===== config.mk =====
export PLATFORM = ihp-sg13g2
export DESIGN_NAME = grad_serial_arb
export DESIGN_NICKNAME = d
export VERILOG_FILES = /design/src/rtl/grad_arb_pkg.sv /design/src/rtl/grad_serial_arb_rr_pick.sv /design/src/rtl/grad_serial_arb.sv
export SDC_FILE = /design/constraint.sdc
export NUM_CORES = 1
export LEC_CHECK = 0
export BUFFER_PORTS_ARGS = -buffer_cell sg13g2_buf_2
export CAP_MARGIN = 5
export CORE_ASPECT_RATIO = 1.5
export CORE_MARGIN = 20
export CORE_UTILIZATION = 50
export DETAILED_ROUTE_END_ITERATION = 10
export MAX_ROUTING_LAYER = Metal4
export PLACE_DENSITY = 0.88
export SYNTH_ARGS = -nofsm -noshare
export SYNTH_HDL_FRONTEND = slang
export SYNTH_SLANG_ARGS = --single-unit

===== constraint.sdc =====
create_clock -name s0_axi_aclk -period 1.1 [get_ports s0_axi_aclk]
set_input_delay 0.055 -clock s0_axi_aclk [delete_from_list [all_inputs] [get_ports s0_axi_aclk]]
set_output_delay 0.055 -clock s0_axi_aclk [all_outputs]
set_load 0.1 [all_outputs]

===== src/rtl/grad_arb_pkg.sv =====
// Shared constants and FSM state type for the gradient serialiser arbiter.
package grad_arb_pkg;
  localparam int NCHAN       = 4;
  localparam int CHAN_W      = 2;
  localparam int DATA_W_DEF  = 24;
  localparam int TMO_CYC_DEF = 15;

  typedef enum logic [1:0] {
    IDLE,
    START,
    WAIT_BUSY,
    WAIT_DONE
  } arb_state_e;
endpackage


===== src/rtl/grad_serial_arb_rr_pick.sv =====
// Combinational round-robin picker: first full channel after last_grant, wrapping.
module rr_pick
  import grad_arb_pkg::*;
(
  input  logic [NCHAN-1:0]  full,
  input  logic [CHAN_W-1:0] last_grant,
  output logic [CHAN_W-1:0] gnt,
  output logic              gnt_vld
);
  logic [CHAN_W-1:0] idx;

  // Walk from farthest to nearest so the nearest full channel wins.
  always_comb begin
    gnt     = '0;
    gnt_vld = 1'b0;
    idx     = '0;
    for (int i = NCHAN; i >= 1; i--) begin
      idx = last_grant + CHAN_W'(i);
      if (full[idx]) begin
        gnt     = idx;
        gnt_vld = 1'b1;
      end
    end
  end
endmodule


===== src/rtl/grad_serial_arb.sv =====
// Four-channel holding registers arbitrated round-robin onto one DAC serialiser.
// Optional busy-handshake timeout enabled by defining GRAD_ARB_TIMEOUT_EN.
module grad_serial_arb
  import grad_arb_pkg::*;
#(
  parameter int DATA_W  = DATA_W_DEF,
  parameter int TMO_CYC = TMO_CYC_DEF
) (
  input  logic                    s0_axi_aclk,
  input  logic                    s0_axi_aresetn,
  input  logic [NCHAN-1:0]        req_valid_i,
  input  logic [NCHAN*DATA_W-1:0] req_data_i,
  output logic [NCHAN-1:0]        req_ready_o,
  output logic [DATA_W-1:0]       ser_data_o,
  output logic [CHAN_W-1:0]       ser_chan_o,
  output logic                    ser_start_o,
  input  logic                    ser_busy_i,
  output logic                    update_o,
  output logic                    err_o,
  input  logic                    err_clr_i
);
  arb_state_e state, state_nxt;

  logic [NCHAN-1:0][DATA_W-1:0] hold_data;
  logic [NCHAN-1:0]             hold_full;
  logic [NCHAN-1:0]             accept, take;
  logic [CHAN_W-1:0]            last_grant, gnt;
  logic                         gnt_vld, grant_fire, done_fire, tmo_fire;

  assign req_ready_o = ~hold_full;
  assign accept      = req_valid_i & ~hold_full;
  assign grant_fire  = (state == IDLE) && gnt_vld && !ser_busy_i;
  assign done_fire   = (state == WAIT_DONE) && !ser_busy_i;
  assign take        = grant_fire ? (NCHAN'(1) << gnt) : '0;
  assign ser_start_o = (state == START);

  rr_pick u_rr_pick (
    .full       (hold_full),
    .last_grant (last_grant),
    .gnt        (gnt),
    .gnt_vld    (gnt_vld)
  );

  // Accept and take never coincide: accept needs empty, take needs full.
  for (genvar n = 0; n < NCHAN; n++) begin : g_hold
    always_ff @(posedge s0_axi_aclk or negedge s0_axi_aresetn) begin
      if (!s0_axi_aresetn) begin
        hold_full[n] <= 1'b0;
        hold_data[n] <= '0;
      end else if (accept[n]) begin
        hold_full[n] <= 1'b1;
        hold_data[n] <= req_data_i[n*DATA_W +: DATA_W];
      end else if (take[n]) begin
        hold_full[n] <= 1'b0;
      end
    end
  end

  always_ff @(posedge s0_axi_aclk or negedge s0_axi_aresetn) begin
    if (!s0_axi_aresetn) state <= IDLE;
    else                 state <= state_nxt;
  end

  always_comb begin
    state_nxt = state;
    case (state)
      IDLE:      if (grant_fire) state_nxt = START;
      START:     state_nxt = WAIT_BUSY;
      WAIT_BUSY: begin
        if (ser_busy_i)    state_nxt = WAIT_DONE;
        else if (tmo_fire) state_nxt = IDLE;
      end
      WAIT_DONE: if (!ser_busy_i) state_nxt = IDLE;
      default:   state_nxt = IDLE;
    endcase
  end

  // A word landing on the done edge leaves a hold full next cycle, so it blocks LDAC.
  always_ff @(posedge s0_axi_aclk or negedge s0_axi_aresetn) begin
    if (!s0_axi_aresetn) begin
      ser_data_o <= '0;
      ser_chan_o <= '0;
      last_grant <= CHAN_W'(NCHAN - 1);
      update_o   <= 1'b0;
    end else begin
      update_o <= done_fire && !(|hold_full) && !(|accept);
      if (grant_fire) begin
        ser_data_o <= hold_data[gnt];
        ser_chan_o <= gnt;
        last_grant <= gnt;
      end
    end
  end

`ifdef GRAD_ARB_TIMEOUT_EN
  localparam int TMO_W = $clog2(TMO_CYC + 1);
  logic [TMO_W-1:0] tmo_cnt;
  logic             err_q;

  assign tmo_fire = (state == WAIT_BUSY) && !ser_busy_i &&
                    (tmo_cnt == TMO_W'(TMO_CYC - 1));
  assign err_o    = err_q;

  always_ff @(posedge s0_axi_aclk or negedge s0_axi_aresetn) begin
    if (!s0_axi_aresetn) begin
      tmo_cnt <= '0;
      err_q   <= 1'b0;
    end else begin
      if (state == START)                         tmo_cnt <= '0;
      else if (state == WAIT_BUSY && !ser_busy_i) tmo_cnt <= tmo_cnt + TMO_W'(1);
      // Set beats clear when both happen together.
      if (tmo_fire)       err_q <= 1'b1;
      else if (err_clr_i) err_q <= 1'b0;
    end
  end
`else
  logic unused_cfg;
  assign tmo_fire   = 1'b0;
  assign err_o      = 1'b0;
  assign unused_cfg = err_clr_i ^ (TMO_CYC == 0);
`endif
endmodule


===== ihp-sg13g2_excerpts/config.mk =====
# Some lines of ihp-sg13g2/config.mk
# The design's config.mk overrides what is set with ?=.
export DONT_USE_CELLS += \
sg13g2_lgcp_1 \
sg13g2_sighold \
sg13g2_slgcp_1 \
sg13g2_dfrbp_2
export MIN_ROUTING_LAYER    ?= Metal2
export MAX_ROUTING_LAYER    ?= Metal5

===== ihp-sg13g2_excerpts/tech.lef =====
# Some lines of ihp-sg13g2/lef/sg13g2_tech.lef
LAYER Metal1
  TYPE ROUTING ;
  DIRECTION HORIZONTAL ;
  PITCH 0.42 ;
  WIDTH 0.16 ;
END Metal1
LAYER Metal2
  TYPE ROUTING ;
  DIRECTION VERTICAL ;
  PITCH 0.48 ;
  WIDTH 0.20 ;
END Metal2
LAYER Metal3
  TYPE ROUTING ;
  DIRECTION HORIZONTAL ;
  PITCH 0.42 ;
  WIDTH 0.20 ;
END Metal3
LAYER Metal4
  TYPE ROUTING ;
  DIRECTION VERTICAL ;
  PITCH 0.48 ;
  WIDTH 0.20 ;
END Metal4
LAYER Metal5
  TYPE ROUTING ;
  DIRECTION HORIZONTAL ;
  PITCH 0.42 ;
  WIDTH 0.20 ;
END Metal5
# Some lines of ihp-sg13g2/lef/sg13g2_stdcell.lef
SITE CoreSite
  CLASS CORE ;
  SIZE 0.48 BY 3.78 ;
END CoreSite

===== ihp-sg13g2_excerpts/setRC.tcl =====
# Some lines of ihp-sg13g2/setRC.tcl
# kohm/um and pF/um, for estimates until the routed wires are extracted.
set_layer_rc -layer Metal2 -resistance 2.53519E-03 -capacitance 1.69121E-04
set_layer_rc -layer Metal3 -resistance 1.54329E-03 -capacitance 1.82832E-04
set_layer_rc -layer Metal4 -resistance 6.31424E-04 -capacitance 1.66454E-04
set_layer_rc -layer Metal5 -resistance 6.84051E-04 -capacitance 8.57431E-05
set_wire_rc -signal -resistance 2.07259E-03 -capacitance 1.73072E-04
set_wire_rc -clock -resistance 2.48603E-03 -capacitance 1.44812E-04

===== ihp-sg13g2_excerpts/cells.lib =====
/* An excerpt, not the whole library; the values are those that the flow read. Cells: for some kinds
   of gate, the type with the most instances after synthesis of the first run. It also covers part
   of the worst setup path after layout of the first run. Delay tables are given for some arcs of
   that path. Where several tables fit an arc's edges, the slowest sets its delay; tables that set
   no delay on this path are left out. Everything else is left out. */
/* ihp-sg13g2/lib/sg13g2_stdcell_typ_1p20V_25C.lib */
library (sg13g2_stdcell_typ_1p20V_25C) {
  delay_model : table_lookup;
  capacitive_load_unit (1,pf);
  leakage_power_unit : "1pW";
  time_unit : "1ns";
  voltage_unit : "1V";
  nom_temperature : 25;
  nom_voltage : 1.2;
  operating_conditions (sg13g2_stdcell_typ_1p20V_25C) {
    process : 1;
    temperature : 25;
    voltage : 1.2;
  }
  lu_table_template (TIMING_DELAY_7x7ds1) {
    variable_1 : input_net_transition;
    variable_2 : total_output_net_capacitance;
  }
  cell (sg13g2_a22oi_1) {
    area : 10.8486;
    pin (Y) {
      direction : "output";
      function : "!((A1*A2)+(B1*B2))";
      max_capacitance : 0.3;
      timing () {
        related_pin : "B1";
        timing_sense : negative_unate;
        timing_type : combinational;
        when : "(A1 * !A2)";
        cell_rise (TIMING_DELAY_7x7ds1) {
          index_1 ("0.0186, 0.0966, 0.174, 0.3294, 0.6408, 1.263, 2.5074");
          index_2 ("0.001, 0.0234, 0.039, 0.0648, 0.108, 0.18, 0.3");
          values ( \
            "0.0570122, 0.189285, 0.279486, 0.428416, 0.677611, 1.09264, 1.78424", \
            "0.0875936, 0.225227, 0.315707, 0.46484, 0.714441, 1.12967, 1.82213", \
            "0.108453, 0.259634, 0.350844, 0.499918, 0.749359, 1.16515, 1.85599", \
            "0.1374, 0.321113, 0.41991, 0.572738, 0.822456, 1.23777, 1.92887", \
            "0.176961, 0.416226, 0.535882, 0.70812, 0.969771, 1.38781, 2.07851", \
            "0.227735, 0.547114, 0.701041, 0.916426, 1.22169, 1.67299, 2.37297", \
            "0.292571, 0.718108, 0.926576, 1.20906, 1.60081, 2.14383, 2.92616" \
          );
        }
      }
    }
    pin (A1) {
      direction : "input";
      capacitance : 0.00310361;
    }
    pin (A2) {
      direction : "input";
      capacitance : 0.00309569;
    }
    pin (B1) {
      direction : "input";
      capacitance : 0.00303787;
    }
    pin (B2) {
      direction : "input";
      capacitance : 0.00301539;
    }
  }
  cell (sg13g2_buf_8) {
    area : 23.5872;
    pin (X) {
      direction : "output";
      function : "A";
      max_capacitance : 2.4;
      timing () {
        related_pin : "A";
        timing_sense : positive_unate;
        timing_type : combinational;
        cell_rise (TIMING_DELAY_7x7ds1) {
          index_1 ("0.0186, 0.0966, 0.174, 0.3294, 0.6408, 1.263, 2.5074");
          index_2 ("0.001, 0.1872, 0.312, 0.5184, 0.864, 1.44, 2.4");
          values ( \
            "0.0558704, 0.128711, 0.172578, 0.244419, 0.365035, 0.565099, 0.898737", \
            "0.0936785, 0.167695, 0.211413, 0.283443, 0.403843, 0.604508, 0.938082", \
            "0.118276, 0.194256, 0.23788, 0.309986, 0.430223, 0.630608, 0.964049", \
            "0.153844, 0.234287, 0.277558, 0.348997, 0.468887, 0.668695, 1.00243", \
            "0.202884, 0.292883, 0.335451, 0.406911, 0.526009, 0.725633, 1.05896", \
            "0.269509, 0.377137, 0.419155, 0.489546, 0.608051, 0.806617, 1.13888", \
            "0.359444, 0.487487, 0.536873, 0.606497, 0.725066, 0.923544, 1.25452" \
          );
        }
      }
    }
    pin (A) {
      direction : "input";
      capacitance : 0.00856578;
    }
  }
  cell (sg13g2_dfrbpq_1) {
    area : 48.9888;
    cell_leakage_power : 510.516;
    pin (Q) {
      direction : "output";
      function : "IQ";
      max_capacitance : 0.3;
    }
    pin (CLK) {
      direction : "input";
      capacitance : 0.00276968;
    }
    pin (D) {
      direction : "input";
      capacitance : 0.00141962;
    }
    pin (RESET_B) {
      direction : "input";
      capacitance : 0.00508666;
    }
    ff (IQ,IQN) {
      clear : "RESET_B'";
      clocked_on : "CLK";
      next_state : "D";
    }
  }
  cell (sg13g2_mux2_1) {
    area : 18.144;
    cell_leakage_power : 246.339;
    pin (X) {
      direction : "output";
      function : "(!S*A0)+(S*A1)";
      max_capacitance : 0.3;
    }
    pin (A0) {
      direction : "input";
      capacitance : 0.00278055;
    }
    pin (A1) {
      direction : "input";
      capacitance : 0.00288461;
    }
    pin (S) {
      direction : "input";
      capacitance : 0.00505031;
    }
  }
  cell (sg13g2_o21ai_1) {
    area : 9.072;
    cell_leakage_power : 126.64;
    pin (Y) {
      direction : "output";
      function : "!((A1+A2)*B1)";
      max_capacitance : 0.3;
    }
    pin (A1) {
      direction : "input";
      capacitance : 0.00337155;
    }
    pin (A2) {
      direction : "input";
      capacitance : 0.0033406;
    }
    pin (B1) {
      direction : "input";
      capacitance : 0.00320963;
    }
  }
}

== Word level (Yosys, flattened, before mapping) ==
Cells that the tools add are included.

* $add $sub $neg: 3
* Order comparisons: 5
* Eq/ne operators: 6
* Shift operators: 1
* Multiplexer cells: 31
* Bitwise logic cells: 2
* Reductions and logical operators: 16

{| class="wikitable"
|+ Operators with widths
! kind !! count
|-
| binary-select mux 24 bit (select 2 bit) || 1
|-
| 2-to-1 mux 24 bit || 1
|-
| 2-to-1 mux 1 bit || 16
|-
| < comparator 2 x 3 -> 1 bit, second input constant || 5
|-
| 2-to-1 mux 2 bit || 7
|-
| binary-select mux 1 bit (select 2 bit) || 4
|-
| case mux 2 bit (4 select lines) || 1
|-
| nonzero test 2 bit || 4
|-
| OR reduction 4 bit || 2
|-
| inequality test 2 bit, second input constant || 3
|-
| logical AND 1 bit || 5
|-
| adder 2 bit, second input constant || 2
|-
| AND 4 bit || 1
|-
| == test 2 bit, second input constant || 2
|-
| 2-to-1 mux 4 bit || 1
|-
| inverter 4 bit || 1
|-
| << shifter 1 x 2 -> 4 bit, first input constant || 1
|-
| logical NOT 1 bit || 3
|-
| AND reduction 3 bit || 1
|-
| adder 2 x 1 -> 2 bit, second input constant || 1
|-
| == test 2 x 1 -> 1 bit, second input constant || 1
|-
| logical NOT 2 bit || 1
|}

* Flip-flop bits (word level): 131
* Bits of input ports: 104
* Output and inout bits: 33
* Word-level logic and storage cells: 77

== Depth between registers and ports, before layout ==
Gate-level depths: netlist of the first run.

* Depth in word-level cells: 11
* Gate-level depth with buffers: 9
* Depth with buffers taken out: 5

== Hierarchy ==
Synthesis of the first run repeated with hierarchy kept, for this count alone.

* Cells, all modules: 349
* Area total of the unflattened synthesis: 10323.9 um^2

{| class="wikitable"
|+ By module, submodules not included
! module !! instances !! cells each !! area an instance (um^2)
|-
| grad_serial_arb || 1 || 334 || 10182.4
|-
| rr_pick || 1 || 15 || 141.5
|}

== Worst setup path before layout of the first run ==
Ideal clock, no wire load.

* Kind: flip-flop to flip-flop
* From: register hold_full[2]
* To: register ser_data_o[10]
* Arrival: 1.110 ns
* Data required time: 0.973 ns
* Setup slack: -0.138 ns
* Cell stages (with the launch flop): 8
* Clock period less this slack: 1.238 ns
* Cells stage by stage: dfrbpq_1 > buf_8 > inv_1 > o21ai_1 > nor2_2 > buf_4 > a221oi_1 > a22oi_1

* Longest elaborated chain between the ends: 8
* Elaborated cells on any way between the ends: 20
* Classes of those cells: 18 x mux; 2 x reduce/logical

{| class="wikitable"
|+ RTL lines
! element !! line !! text
|-
| from (decl) || grad_serial_arb.sv:25 || <nowiki>logic [NCHAN-1:0] hold_full;</nowiki>
|-
| from (signal, indexed assignment) || grad_serial_arb.sv:48 || <nowiki>hold_full[n] <= 1'b0;</nowiki>
|-
| from (signal, indexed assignment) || grad_serial_arb.sv:51 || <nowiki>hold_full[n] <= 1'b1;</nowiki>
|-
| from (signal, indexed assignment) || grad_serial_arb.sv:54 || <nowiki>hold_full[n] <= 1'b0;</nowiki>
|-
| binary-select mux 1 bit (select 2 bit) || grad_serial_arb_rr_pick.sv:19 || <nowiki>if (full[idx]) begin</nowiki>
|-
| 2-to-1 mux 1 bit (implied by the code) || grad_serial_arb_rr_pick.sv:19 ||
|-
| 2-to-1 mux 2 bit or 2-to-1 mux 1 bit (tied branches) (4 in series) || grad_serial_arb_rr_pick.sv:19 ||
|-
| binary-select mux 24 bit (select 2 bit) or logical AND 1 bit (tied branches) || grad_serial_arb.sv:88, grad_serial_arb.sv:32 ||
|-
| 2-to-1 mux 24 bit (implied by the code) or logical AND 1 bit (tied branches) || grad_serial_arb.sv:88, grad_serial_arb.sv:32 ||
|-
| to (signal assigned) || grad_serial_arb.sv:88 || <nowiki>ser_data_o <= hold_data[gnt];</nowiki>
|-
| to (decl) || grad_serial_arb.sv:14 || <nowiki>output logic [DATA_W-1:0] ser_data_o,</nowiki>
|}

Several ways; a longest one is shown, not always the timed one. The select of a mux whose other input is x is not followed.
A chain may end at the register's enable or synchronous reset.

== Final worst setup path of the first run ==
* From: register hold_full[1]
* To: register ser_data_o[21]

The elaborated chain is that of the path after synthesis.

== Use of the excerpt's cells after synthesis of the first run ==
{| class="wikitable"
|+ Instances and area
! cell !! count !! area of all instances (um^2)
|-
| dfrbpq_1 || 131 || 6417.5
|-
| mux2_1 || 122 || 2213.6
|-
| o21ai_1 || 40 || 362.9
|-
| a22oi_1 || 26 || 282.1
|-
| buf_8 || 13 || 306.6
|-
| other types (26) || 152 || 1707.4
|-
| all cells || 484 || 11290.0
|}

== Slew, load and delay along the final worst setup path of the first run ==
With extracted wires. A load is pins plus wire; the timer also models wire resistance, so a delay can differ from the table's value at that load.

* Kind: flip-flop to flip-flop
* Clock arrival at the launching flip-flop: 0.3647 ns

{| class="wikitable"
|+ Arc by arc
! cell !! arc !! edge in and out !! input wire delay (ns) !! slew at the input (ns) !! fanout !! load (pF) !! cell delay (ns) !! arrival at the output (ns)
|-
| dfrbpq_2 || CLK->Q || rise->fall || 0.0000 || 0.0246 || 4 || 0.0354 || 0.2163 || 0.5810
|-
| buf_8 || A->X || fall->fall || 0.0002 || 0.0666 || 3 || 0.0171 || 0.0916 || 0.6728
|-
| or2_2 || B->X || fall->fall || 0.0001 || 0.0234 || 2 || 0.0151 || 0.1405 || 0.8133
|-
| o21ai_1 || A1->Y || fall->rise || 0.0001 || 0.0493 || 3 || 0.0207 || 0.2171 || 1.0305
|-
| buf_2 || A->X || rise->rise || 0.0002 || 0.2319 || 6 || 0.0477 || 0.2058 || 1.2366
|-
| buf_8 || A->X || rise->rise || 0.0010 || 0.1057 || 4 || 0.0219 || 0.1048 || 1.3424
|-
| a221oi_1 || C1->Y || rise->fall || 0.0002 || 0.0280 || 1 || 0.0117 || 0.0539 || 1.3965
|-
| a22oi_1 || B1->Y || fall->rise || 0.0002 || 0.1104 || 1 || 0.0127 || 0.1643 || 1.5610
|}

* Arrival: 1.5613 ns
* Data required time: 1.3098 ns
* Setup slack: -0.2514 ns

==> results of run 1 <==
## flip-flops by register name, summed over array words and instances (netlist names)
| signal | cells |
|---|---|
| last_grant | 2 |
| state | 2 |
| update_o | 1 |
| hold_full | 4 |
| ser_data_o | 24 |
| ser_chan_o | 2 |
| hold_data | 96 |
## worst max-delay path by stage
stage,endpoint,startpoint,slack [ps],cells after the start
finish,ser_data_o[21],hold_full[1],-250,7
global placement,ser_data_o[4],last_grant[0],-140,6
CTS,ser_data_o[15],hold_full[3],-160,8
floorplan,ser_data_o[11],hold_full[3],-4,8
detailed placement,ser_data_o[9],last_grant[0],-150,7
global route,ser_data_o[6],hold_full[1],-270,9
## cell families after synthesis
kind of cell	count (synthesis)	share of synthesized area, %
compound gates	100	9.811
buf+inv	77	9.289
flops	131	56.84
mux	122	19.61
other cells	1	0.06428
simple gates	53	4.387
## timing repair
action	CTS	global route
setup endpoints to repair	29	59
setup buffers	5	13
hold buffers	100	0
pin swaps	16	27
gates cloned	0	0
gates resized for setup	9	33
hold endpoints to repair	102	0
## worst reg2reg max path: cells and delay by family (launching register included)
kind / cells / stage delay, ps
compound gates: 3 / 430
simple gates: 1 / 140
buf+inv: 3 / 410
flops: 1 / 220
## through the flow
stage	setup slack [ps]	total power, mW	utilization, %
after global placement	-141.3	18.05	60.44
after detailed placement	-152.2	18.39	60.44
after CTS	-159.0	25.00	75.44
final	-251.4	26.01	76.57
after global routing	-274.2	26.73	76.57
after floorplan	-4.431	16.47	-
## metal layers
layer   share of wire (%)  vias to the layer above  GRT usage (%)  routed length, µm
Metal5                  0                        -              -                  0
Metal3                 36                      480          14.51              12200
Metal2                 51                     2836          31.39              17230
Metal4                 12                        0          2.128               4131
Metal1                  -                     2622              -                  -
## power by group through the flow
stage	sequential [mW]	combinational (mW)	clock (mW)
floorplan	11.7	4.80	0
global placement	10.4	7.65	0
detailed placement	10.5	7.86	0
CTS	10.5	8.41	6.09
global route	10.8	9.56	6.40
finish	10.6	9.16	6.21
## cells in the final DEF (no fill, tap or decap)
cell type	count
a21o_1	2
inv_16	2
and2_2	1
inv_2	1
dfrbpq_1	125
nand2b_1	2
nor3_2	1
dlygate4sd3_1	100
inv_8	1
buf_1	68
o21ai_1	40
buf_4	14
buf_2	160
nand2_2	4
nor3_1	1
nand3_1	22
a21oi_1	2
nor2_1	3
a221oi_1	27
a21oi_2	3
or2_2	2
buf_8	67
nor4_2	1
or4_1	1
nor2_2	4
a22oi_1	26
mux2_1	122
inv_1	31
nand3b_1	2
nor2b_1	5
nor2b_2	1
dfrbpq_2	6
nand2_1	3
buf_16	16
tielo	1
## cell type report
cell class / instances / area (µm²) / area share, %
repair buffers: 375 / 4576 / 27.48
clock inverters: 3 / 16.33 / 0.09807
multi-input cells: 275 / 3865 / 23.21
flip-flops and latches: 131 / 6428 / 38.61
tie cells: 1 / 7.258 / 0.04359
clock buffers: 50 / 1511 / 9.077
inverters: 32 / 246.8 / 1.482
==> impl_results.md, run 1 <==
* NetSw at 7.970 mW
* Max-fanout violation count at 1
* Most common cell on crit path: buf_8
* Synth Warn # at 1
* CTS H-tree depth at 5
* Vias/cell at 6.849
* Final hold vios at 0
* Setup TNS at -4254 ps
* Synth area leaders: dfrbpq_1 57%, mux2_1 20%, a221oi_1 3.5%, o21ai_1 3.2%, buf_8 2.7%
* Total number of vias at 5938
* Total grt overflow at 0
* Core Box Area at 21750 µm²
* Kind of cell adding the most delay to the critical path: compound AO/OA/AOI/OAI gates
* Critical path startpoint category: flop
* Fin nets at 969
* Io pins at 137
* #FFs+latches synth at 131
* Syn Nets at approximately 590
* Failing checks: fanout limit, setup timing
* Seq/Total Area, Yosys at between 50% and 60%
* Cell Count, Final, Fillers Out at 867
* Clock tree buffer depth at 3
* CTS tree: built
* CTS Sinks at 131
* Worst R2R Start: hold_full[1]
* Cell taking the most area after synthesis: dfrbpq_1
* Minimum clock period at 1351 ps
* Row count at 47
* Worst Hold Depth at 4
* Main synth FF type: dfrbpq_1
* Post-synthesis cell count at 484
* Inserted Clock Buffers at 49
* GRT Total Usage at 15.88%
* Worst path cell trace: buf_8 > or2_2 > o21ai_1 > buf_2 > buf_8 > a221oi_1 > a22oi_1
* Worst slew margin at 89.96%
* Hold_sp: req_valid_i[2]
* Placed standard-cell area at 13140 µm²
* RSZ-0062 raised after global routing: true
* Global-route wire length before repair at 46070 µm
* Starting Density at between 50% and 60%
* Antenna-violating nets left at 0
* Filler cell count at about 710
* Final GP Congestion at 0.6933
* Final Instance Area at 16650 µm²
* Clock Latency Late Sink at 370 ps
* Max FO, Critical Path at 6
* Synth top cells by count: 131 x dfrbpq_1, 122 x mux2_1, 40 x o21ai_1, 29 x inv_1, 27 x a221oi_1
* Die X at 162.7 µm
* Worst setup margin at -251.4 ps
* Worst hold slack at 62.91 ps
* Inst Count DP at 697
* Status: complete, but fails checks
* Mapped Area at about 11000 µm²
* Inserted Diodes at 0
* Worst Reg-to-Reg Cells at 7
* Hold endpoint: hold_full[2]
* Least-Margin Pin Slew at between 200 and 300 ps
* FF-to-FF setup slack at -250 ps
* Max frequency at roughly 740 MHz
* Crit path required time at 1310 ps
* Static leakage at 528.2 nW
* Final WL at 33560 µm
* CTS Root Cell: buf_8
* Crit. End Element: flop
* Drt wl/cell at 38.71 µm
* Max Slew Vio Count at 0
* Arr. time, crit path at 1560 ps
* Power share of the clock group at between 20% and 30%
* Die Ht at 224.0 µm
* Int Power at 18.04 mW
* Max-capacitance violation count at 0
* Sequential share of power at 40.9%
* Peak VDD IR at 24900 µV
* Fin crit share at 122.9%
* Post-DP HPWL at between 20000 and 25000 µm
* Share of layout cells above drive strength 1 at between 30% and 40%
* 1st-pass router iterations at 5
* Yosys cell types at 31
* Layout Skew at 8.742 ps
* Hold Crit Class: in -> reg
* Reg clk slew, reported paths at 20 ps
* Tapcells at 0
* Antenna violations before repair at 0
* Initial drt markers at 620
* Largest net degree at the start of global routing at 17
* DRC viols at 0
* Buf+Inv Stages, Crit Path at 3
* Combinational power share at 35.2%
* Switch share at a little under a third
* RR Endpoint: ser_data_o[21]
* Die Area at about 36000 µm²
* Synth-to-Final Area Change at 47.47%
* CP Class: reg -> reg
* Top-count cell post-synth: dfrbpq_1
* Power density cells at 1562 nW/µm²
* Top-area cell type share of the netlist area at 56.84%
* Port Buf Inserts at 134
* Syn Area/Cell at 23.33 µm²
* Vias in the first global route at 5911
* Crit-path slowest cell: dfrbpq_2
* Slowest stage delay, CP at 220 ps
* Setup violators final at 28
(Power assumes the default switching activity.)
==> inputs of run 2 (changes only) <==
- CORE_UTILIZATION: 50 -> 49
- CTS_CLUSTER_DIAMETER: unset -> 30
- SYNTH_HIERARCHICAL: unset -> 1
==> impl_results.md, run 2 <==
* Initial drt markers at 258 (was 620)
* Reg clk slew, reported paths at 30 ps (was 20 ps)
* Tapcells at 0 (unchanged)
* Total number of vias at 4210 (was 5938)
* Kind of cell adding the most delay to the critical path: multiplexers (was compound AO/OA/AOI/OAI gates)
* Final GP Congestion at 0.7224 (was 0.6933)
* Failing checks: fanout limit, setup timing (unchanged)
* Core Box Area at 20530 µm² (was 21750 µm²)
* Die X at 158.5 µm (was 162.7 µm)
* Cell Count, Final, Fillers Out at 704 (was 867)
* GRT Total Usage at 13.38% (was 15.88%)
* Synth-to-Final Area Change at 50.79% (was 47.47%)
* Minimum clock period at 1265 ps (was 1351 ps)
* DRC viols at 0 (unchanged)
* Worst setup margin at -165.0 ps (was -251.4 ps)
* Mapped Area at 10320 µm² (was 11290 µm²)
* Max FO, Critical Path at 8 (was 6)
* Worst slew margin at 89.70% (was 89.96%)
* Fin crit share at 115.0% (was 122.9%)
* Placed standard-cell area at 12040 µm² (was 13140 µm²)
* Most frequent cells in the layout: 147 x buf_2, 127 x dfrbpq_1, 125 x mux2_1 (was 160 x buf_2, 125 x dfrbpq_1, 122 x mux2_1)
* Buf+Inv Stages, Crit Path at 1 (was 3)
* Cell taking the most area after synthesis: dfrbpq_1 (unchanged)
* CTS tree: built (unchanged)
* Inserted Clock Buffers at 49 (unchanged)
* Vias in the first global route at 4624 (was 5911)
* RSZ-0062 raised after global routing: true (unchanged)
* Slowest stage delay, CP at 240 ps (was 220 ps)
* Io pins at 137 (unchanged)
* Clock Latency Late Sink at 370 ps (about the same)
* Peak VDD IR at 21080 µV (was 24900 µV)
* Crit-path slowest cell: mux4_1 (was dfrbpq_2)
* Synth area leaders: dfrbpq_1 62%, mux2_1 22%, mux4_1 8.9%, buf_2 1.1%, buf_4 0.70% (was dfrbpq_1 57%, mux2_1 20%, a221oi_1 3.5%, o21ai_1 3.2%, buf_8 2.7%)
* Yosys cell types at 25 (was 31)
* Inserted Diodes at 0 (unchanged)
* Status: complete, but fails checks (unchanged)
* Worst path cell trace: nor2b_2 > a21oi_2 > a21oi_2 > buf_8 > mux4_1 > mux2_1 (was buf_8 > or2_2 > o21ai_1 > buf_2 > buf_8 > a221oi_1 > a22oi_1)
* Final Instance Area at 15570 µm² (was 16650 µm²)
* Inst Count DP at 534 (was 697)
* Critical path startpoint category: flop (unchanged)
* CP Class: reg -> reg (unchanged)
* Seq/Total Area, Yosys at 62.16% (was 56.84%)
* Setup violators final at 32 (was 28)
* Antenna violations before repair at 0 (unchanged)
* Syn Nets at 453 (was 588)
* Max frequency at 790.5 MHz (was 740.0 MHz)
* Antenna-violating nets left at 0 (unchanged)
* Setup TNS at -3846 ps (was -4254 ps)
* Syn Area/Cell at 29.58 µm² (was 23.33 µm²)
* Hold Crit Class: in -> reg (unchanged)
* Row count at 46 (was 47)
* Most common cell on crit path: a21oi_2 (was buf_8)
* Vias/cell at 5.980 (was 6.849)
* Worst Hold Depth at 3 (was 4)
* CTS Sinks at 131 (unchanged)
* Fin nets at 806 (was 969)
* Max-capacitance violation count at 0 (unchanged)
* Share of layout cells above drive strength 1 at 34.09% (was 32.76%)
* CTS H-tree depth at 5 (unchanged)
* Global-route wire length before repair at 36420 µm (was 46070 µm)
* Worst Reg-to-Reg Cells at 6 (was 7)
* Top Registers: hold_data (96), ser_data_o (24), hold_full (4) (unchanged)
* Die Area at 34520 µm² (was 36450 µm²)
* #FFs+latches synth at 131 (unchanged)
* Worst hold slack at 242.9 ps (was 62.91 ps)
* Least-Margin Pin Slew at 258.3 ps (was 251.8 ps)
* Top-area cell type share of the netlist area at 62.16% (was 56.84%)
* Die Ht at 217.8 µm (was 224.0 µm)
* Arr. time, crit path at 1510 ps (was 1560 ps)
* Final WL at 24660 µm (was 33560 µm)
* Port Buf Inserts at 134 (unchanged)
* Static leakage at 498.9 nW (was 528.2 nW)
* Max-fanout violation count at 1 (unchanged)
* Drt wl/cell at 35.02 µm (was 38.71 µm)
* Routed wl Metal3 at 9783 µm (was 12200 µm)
* Total power at 25.78 mW (was 26.01 mW)
* Starting Density at 50.28% (was 51.92%)
* CTS Root Cell: buf_8 (unchanged)
* Total grt overflow at 0 (unchanged)
* Post-synthesis cell count at 349 (was 484)
* 1st-pass router iterations at 4 (was 5)
* Final hold vios at 0 (unchanged)
* Top-count cell post-synth: dfrbpq_1 (unchanged)
* Layout Skew at 9.396 ps (was 8.742 ps)
* Levels on crit path at 6 (was 7)
* Max reg flops at 96 (unchanged)
* Largest Register: hold_data (unchanged)
* Metal4 wire length at 720 µm (was 4131 µm)
* Crit path required time at 1340 ps (was 1310 ps)
* Main synth FF type: dfrbpq_1 (unchanged)
* Largest net degree at the start of global routing at 17 (unchanged)
* Placement-stage worst setup slack at -170.3 ps (was -152.2 ps)
* Power density cells at 1656 nW/µm² (was 1562 nW/µm²)
* WL Metal2 at 14150 µm (was 17230 µm)
* Crit. End Element: flop (unchanged)
* Max Slew Vio Count at 0 (unchanged)
* Post-DP HPWL at 16400 µm (was 20040 µm)
* Utilization after layout at 75.82% (was 76.57%)
* Synth top cells by count: 131 x dfrbpq_1, 125 x mux2_1, 24 x mux4_1, 12 x buf_2, 10 x inv_1 (was 131 x dfrbpq_1, 122 x mux2_1, 40 x o21ai_1, 29 x inv_1, 27 x a221oi_1)
* Commonest non-fill, non-tap cell in the layout: buf_2 (unchanged)
* Clock tree buffer depth at 3 (unchanged)
* Synth Warn # at 4 (was 1)
* DR top layer: Metal4 (unchanged)
==> run 2: changes by cell type in the layout (fill, tap and decap cells not counted), moves of 18 or more <==
cell,before,now
a221oi_1,27,0
a22oi_1,26,1
inv_1,31,10
o21ai_1,40,1
buf_1,68,50
mux4_1,0,24
buf_8,67,49
nand3_1,22,0
==> run 2: final cells by class <==
class,instances,area (µm²)
sequential,131,6425
inverter,10,63.50
clock inverter,3,16.33
timing repair buffer,324,3970
clock buffer,50,1511
multi-input combinational,185,3574
tie,1,7.258
fill,699,4964
==> run 2: cell families (layout without fill, tap and decap cells) <==
family	count (synthesis)	in the layout	synth area share (%)
AOI/OAI and AO/OA	10	10	1.037
buffers and inverters	32	387	3.480
DFF	131	131	62.16
muxes	149	149	30.83
other	1	1	0.07030
and+or+nand+nor	26	26	2.425
==> run 2: worst paths after layout <==
| kind | startpoint | endpoint | slack [ps] |
|---|---|---|---|
| max | hold_full[3] | ser_data_o[3] | -160 |
| min | req_data_i[7] | hold_data[7] | 240 |
| max reg2reg | hold_full[3] | ser_data_o[3] | -160 |
| min reg2reg | ser_data_o[16] | ser_data_o[16] | 310 |
| max in group asynchronous | s0_axi_aresetn | hold_data[43] | 200 |
| min in group asynchronous | s0_axi_aresetn | hold_data[61] | 310 |
==> run 2: repair_timing <==
item,CTS,global route
endpoints found under the setup margin,36,65
setup buffers,8,7
gates resized for setup,11,20
pin swaps,7,4
hold endpoints to repair,100,0
hold buffers,102,0
==> run 2: where the power goes <==
| part | internal (mW) | switching, mW |
|---|---|---|
| sequential | 9.71 | 0.947 |
| combinational | 4.85 | 4.18 |
| clock | 4.32 | 1.77 |
==> run 2: worst reg2reg max path: stages, from the launching register on <==
cell and delay [ps]:
dfrbpq_2 210, nor2b_2 130, a21oi_2 70, a21oi_2 190, buf_8 170, mux4_1 240
mux2_1 140
==> run 2: layer usage <==
layer	global-route usage (%)	vias to the layer above
Metal5	-	-
Metal4	0.5910	0
Metal3	13.50	79
Metal2	26.00	2015
Metal1	-	2116
==> inputs of run 3 (changes only) <==
- BUFFER_PORTS_ARGS: -buffer_cell sg13g2_buf_2 -> -buffer_cell sg13g2_buf_4
- CELL_PAD_IN_SITES_DETAIL_PLACEMENT: unset -> 1
- CELL_PAD_IN_SITES_GLOBAL_PLACEMENT: unset -> 2
- CORE_UTILIZATION: 49 -> 36
- PLACE_DENSITY: 0.88 -> 0.87
==> impl_results.md, run 3 (same netlist as run 2, synthesis figures left out) <==
* Inst Count DP at 535 (was 534)
* Power density cells at 1611 nW/µm² (was 1656 nW/µm²)
* Fin nets at 803 (was 806)
* WL Metal2 at 15200 µm (was 14150 µm)
* Max FO, Critical Path at 8 (unchanged)
* Row count at 54 (was 46)
* Max reg flops at 96 (unchanged)
* Drt wl/cell at 37.90 µm (was 35.02 µm)
* Routed wl Metal3 at 10970 µm (was 9783 µm)
* Crit path required time at 1340 ps (about the same)
* Max Slew Vio Count at 0 (unchanged)
* Worst R2R Start: last_grant[1] (was hold_full[3])
* Synth-to-Final Area Change at 60.14% (was 50.79%)
* Largest net degree at the start of global routing at 17 (unchanged)
* Most frequent cells in the layout: 139 x buf_4, 126 x dfrbpq_1, 125 x mux2_1 (was 147 x buf_2, 127 x dfrbpq_1, 125 x mux2_1)
* Die X at 178.3 µm (was 158.5 µm)
* Core Box Area at 28120 µm² (was 20530 µm²)
* Worst setup margin at -115.5 ps (was -165.0 ps)
* Failing checks: fanout limit, setup timing (unchanged)
* Top Registers: hold_data (96), ser_data_o (24), hold_full (4) (unchanged)
* Vias in the first global route at 4834 (was 4624)
* Hold Crit Class: in -> reg (unchanged)
* Cell Count, Final, Fillers Out at 701 (was 704)
* DRC viols at 0 (unchanged)
* Metal4 wire length at 398 µm (was 720 µm)
* Peak VDD IR at 11670 µV (was 21080 µV)
* Total power at 26.64 mW (was 25.78 mW)
* Worst slew margin at 90.67% (was 89.70%)
* Arr. time, crit path at 1460 ps (was 1510 ps)
* Inserted Diodes at 0 (unchanged)
* Initial drt markers at 199 (was 258)
* Slowest stage delay, CP at 190 ps (was 240 ps)
* Layout Skew at 6.709 ps (was 9.396 ps)
* Reg clk slew, reported paths at 30 ps (about the same)
* Final GP Congestion at 0.6968 (was 0.7224)
* Status: complete, but fails checks (unchanged)
* CP Class: reg -> reg (unchanged)
* Share of layout cells above drive strength 1 at 36.09% (was 34.09%)
* Io pins at 137 (unchanged)
* Worst hold slack at 264.1 ps (was 242.9 ps)
* RSZ-0062 raised after global routing: true (unchanged)
* Total number of vias at 4158 (was 4210)
* Max-capacitance violation count at 0 (unchanged)
* Final hold vios at 0 (unchanged)
* Post-DP HPWL at 17800 µm (was 16400 µm)
* Largest Register: hold_data (unchanged)
* DR top layer: Metal4 (unchanged)
* Tapcells at 0 (unchanged)
* Utilization after layout at 58.79% (was 75.82%)
* Worst path cell trace: inv_4 > nand2b_1 > a21oi_2 > o21ai_1 > buf_1 > buf_8 > mux4_1 > mux2_1 (was nor2b_2 > a21oi_2 > a21oi_2 > buf_8 > mux4_1 > mux2_1)
* Final Instance Area at 16530 µm² (was 15570 µm²)
* Global-route wire length before repair at 39480 µm (was 36420 µm)
* Starting Density at 36.71% (was 50.28%)
* Die Area at 44100 µm² (was 34520 µm²)
* Die Ht at 247.4 µm (was 217.8 µm)
* Commonest non-fill, non-tap cell in the layout: buf_4 (was buf_2)
* Hold_sp: req_data_i[72] (was req_data_i[7])
* Total grt overflow at 0 (unchanged)
* Placed standard-cell area at 13030 µm² (was 12040 µm²)
* CTS tree: built (unchanged)
* Crit. End Element: flop (unchanged)
* Antenna-violating nets left at 0 (unchanged)
* Clock Latency Late Sink at 360 ps (was 370 ps)
* Inserted Clock Buffers at 49 (unchanged)
* Critical path startpoint category: flop (unchanged)
* GRT Total Usage at 11.28% (was 13.38%)
* Crit-path slowest cell: dfrbpq_2 (was mux4_1)
* Critical Path Source: last_grant[1] (was hold_full[3])
* Setup violators final at 28 (was 32)
* Max-fanout violation count at 1 (unchanged)
* CTS Sinks at 131 (unchanged)
* Fin crit share at 110.5% (was 115.0%)
* Clock tree buffer depth at 3 (unchanged)
* Vias/cell at 5.932 (was 5.980)
* Least-Margin Pin Slew at 233.9 ps (was 258.3 ps)
* Final WL at 26570 µm (was 24660 µm)
* 1st-pass router iterations at 4 (unchanged)
* Static leakage at 860.8 nW (was 498.9 nW)
* Antenna violations before repair at 0 (unchanged)
* Minimum clock period at 1216 ps (was 1265 ps)
* CTS H-tree depth at 5 (unchanged)
* Max frequency at 822.7 MHz (was 790.5 MHz)
* Port Buf Inserts at 134 (unchanged)
* CTS Root Cell: buf_8 (unchanged)
run 3: cell type report:
| type | instances | area (µm²) |
|---|---|---|
| Fill cell | 1500 | 11590 |
| Sequential cell | 131 | 6427 |
| Timing Repair Buffer | 321 | 4924 |
| Multi-Input combinational cell | 185 | 3578 |
| Clock buffer | 50 | 1511 |
| Inverter | 10 | 68.95 |
| Clock inverter | 3 | 16.33 |
| Tie cell | 1 | 7.258 |
run 3: through the flow:
stage          setup TNS [ps]  setup WS [ps]
5_1_grt                 -4192         -175.6
4_1_cts                 -2016         -116.9
3_5_place_dp            -4042         -182.6
2_1_floorplan          -184.7         -16.97
3_3_place_gp            -2076         -104.4
6_report                -2227         -115.5
run 3: worst paths after layout:
| path | slack (ps) | cells past startpoint | to |
|---|---|---|---|
| setup / recovery | -120 | 8 | ser_data_o[14] |
| hold / removal | 260 | 3 | hold_data[72] |
| setup reg to reg | -120 | 8 | ser_data_o[14] |
| hold reg to reg | 320 | 1 | hold_data[36] |
| max in group asynchronous | 270 | 6 | hold_data[47] |
| min in group asynchronous | 290 | 2 | hold_data[59] |
run 3: what timing repair did:
| action | in CTS | in global routing |
|---|---|---|
| setup buffers | 7 | 4 |
| pin swaps | 4 | 6 |
| endpoints found under the setup margin | 32 | 74 |
| resized for setup | 11 | 27 |
| hold buffers | 102 | 0 |
| endpoints found under the hold margin | 103 | 0 |
| cloned | 0 | 0 |
run 3: worst max-delay path: cells and delay by family, from the launching register on:
kind                   cells  cell delay (ps)
flip-flops                 1              190
AND/OR/NAND/NOR            1               90
AO/OA/AOI/OAI              2              220
buffers and inverters      3              320
multiplexers               2              280
run 3: per-layer routing:
layer,vias up,GRT usage [%]
Metal2,1972,21.78
Metal5,-,-
Metal1,2124,-
Metal3,62,11.72
Metal4,0,0.2121
run 3: where the power goes:
part	total, mW	switching, mW	internal (mW)
sequential	10.7	0.960	9.71
combinational	9.87	4.33	5.54
clock	6.10	1.78	4.32
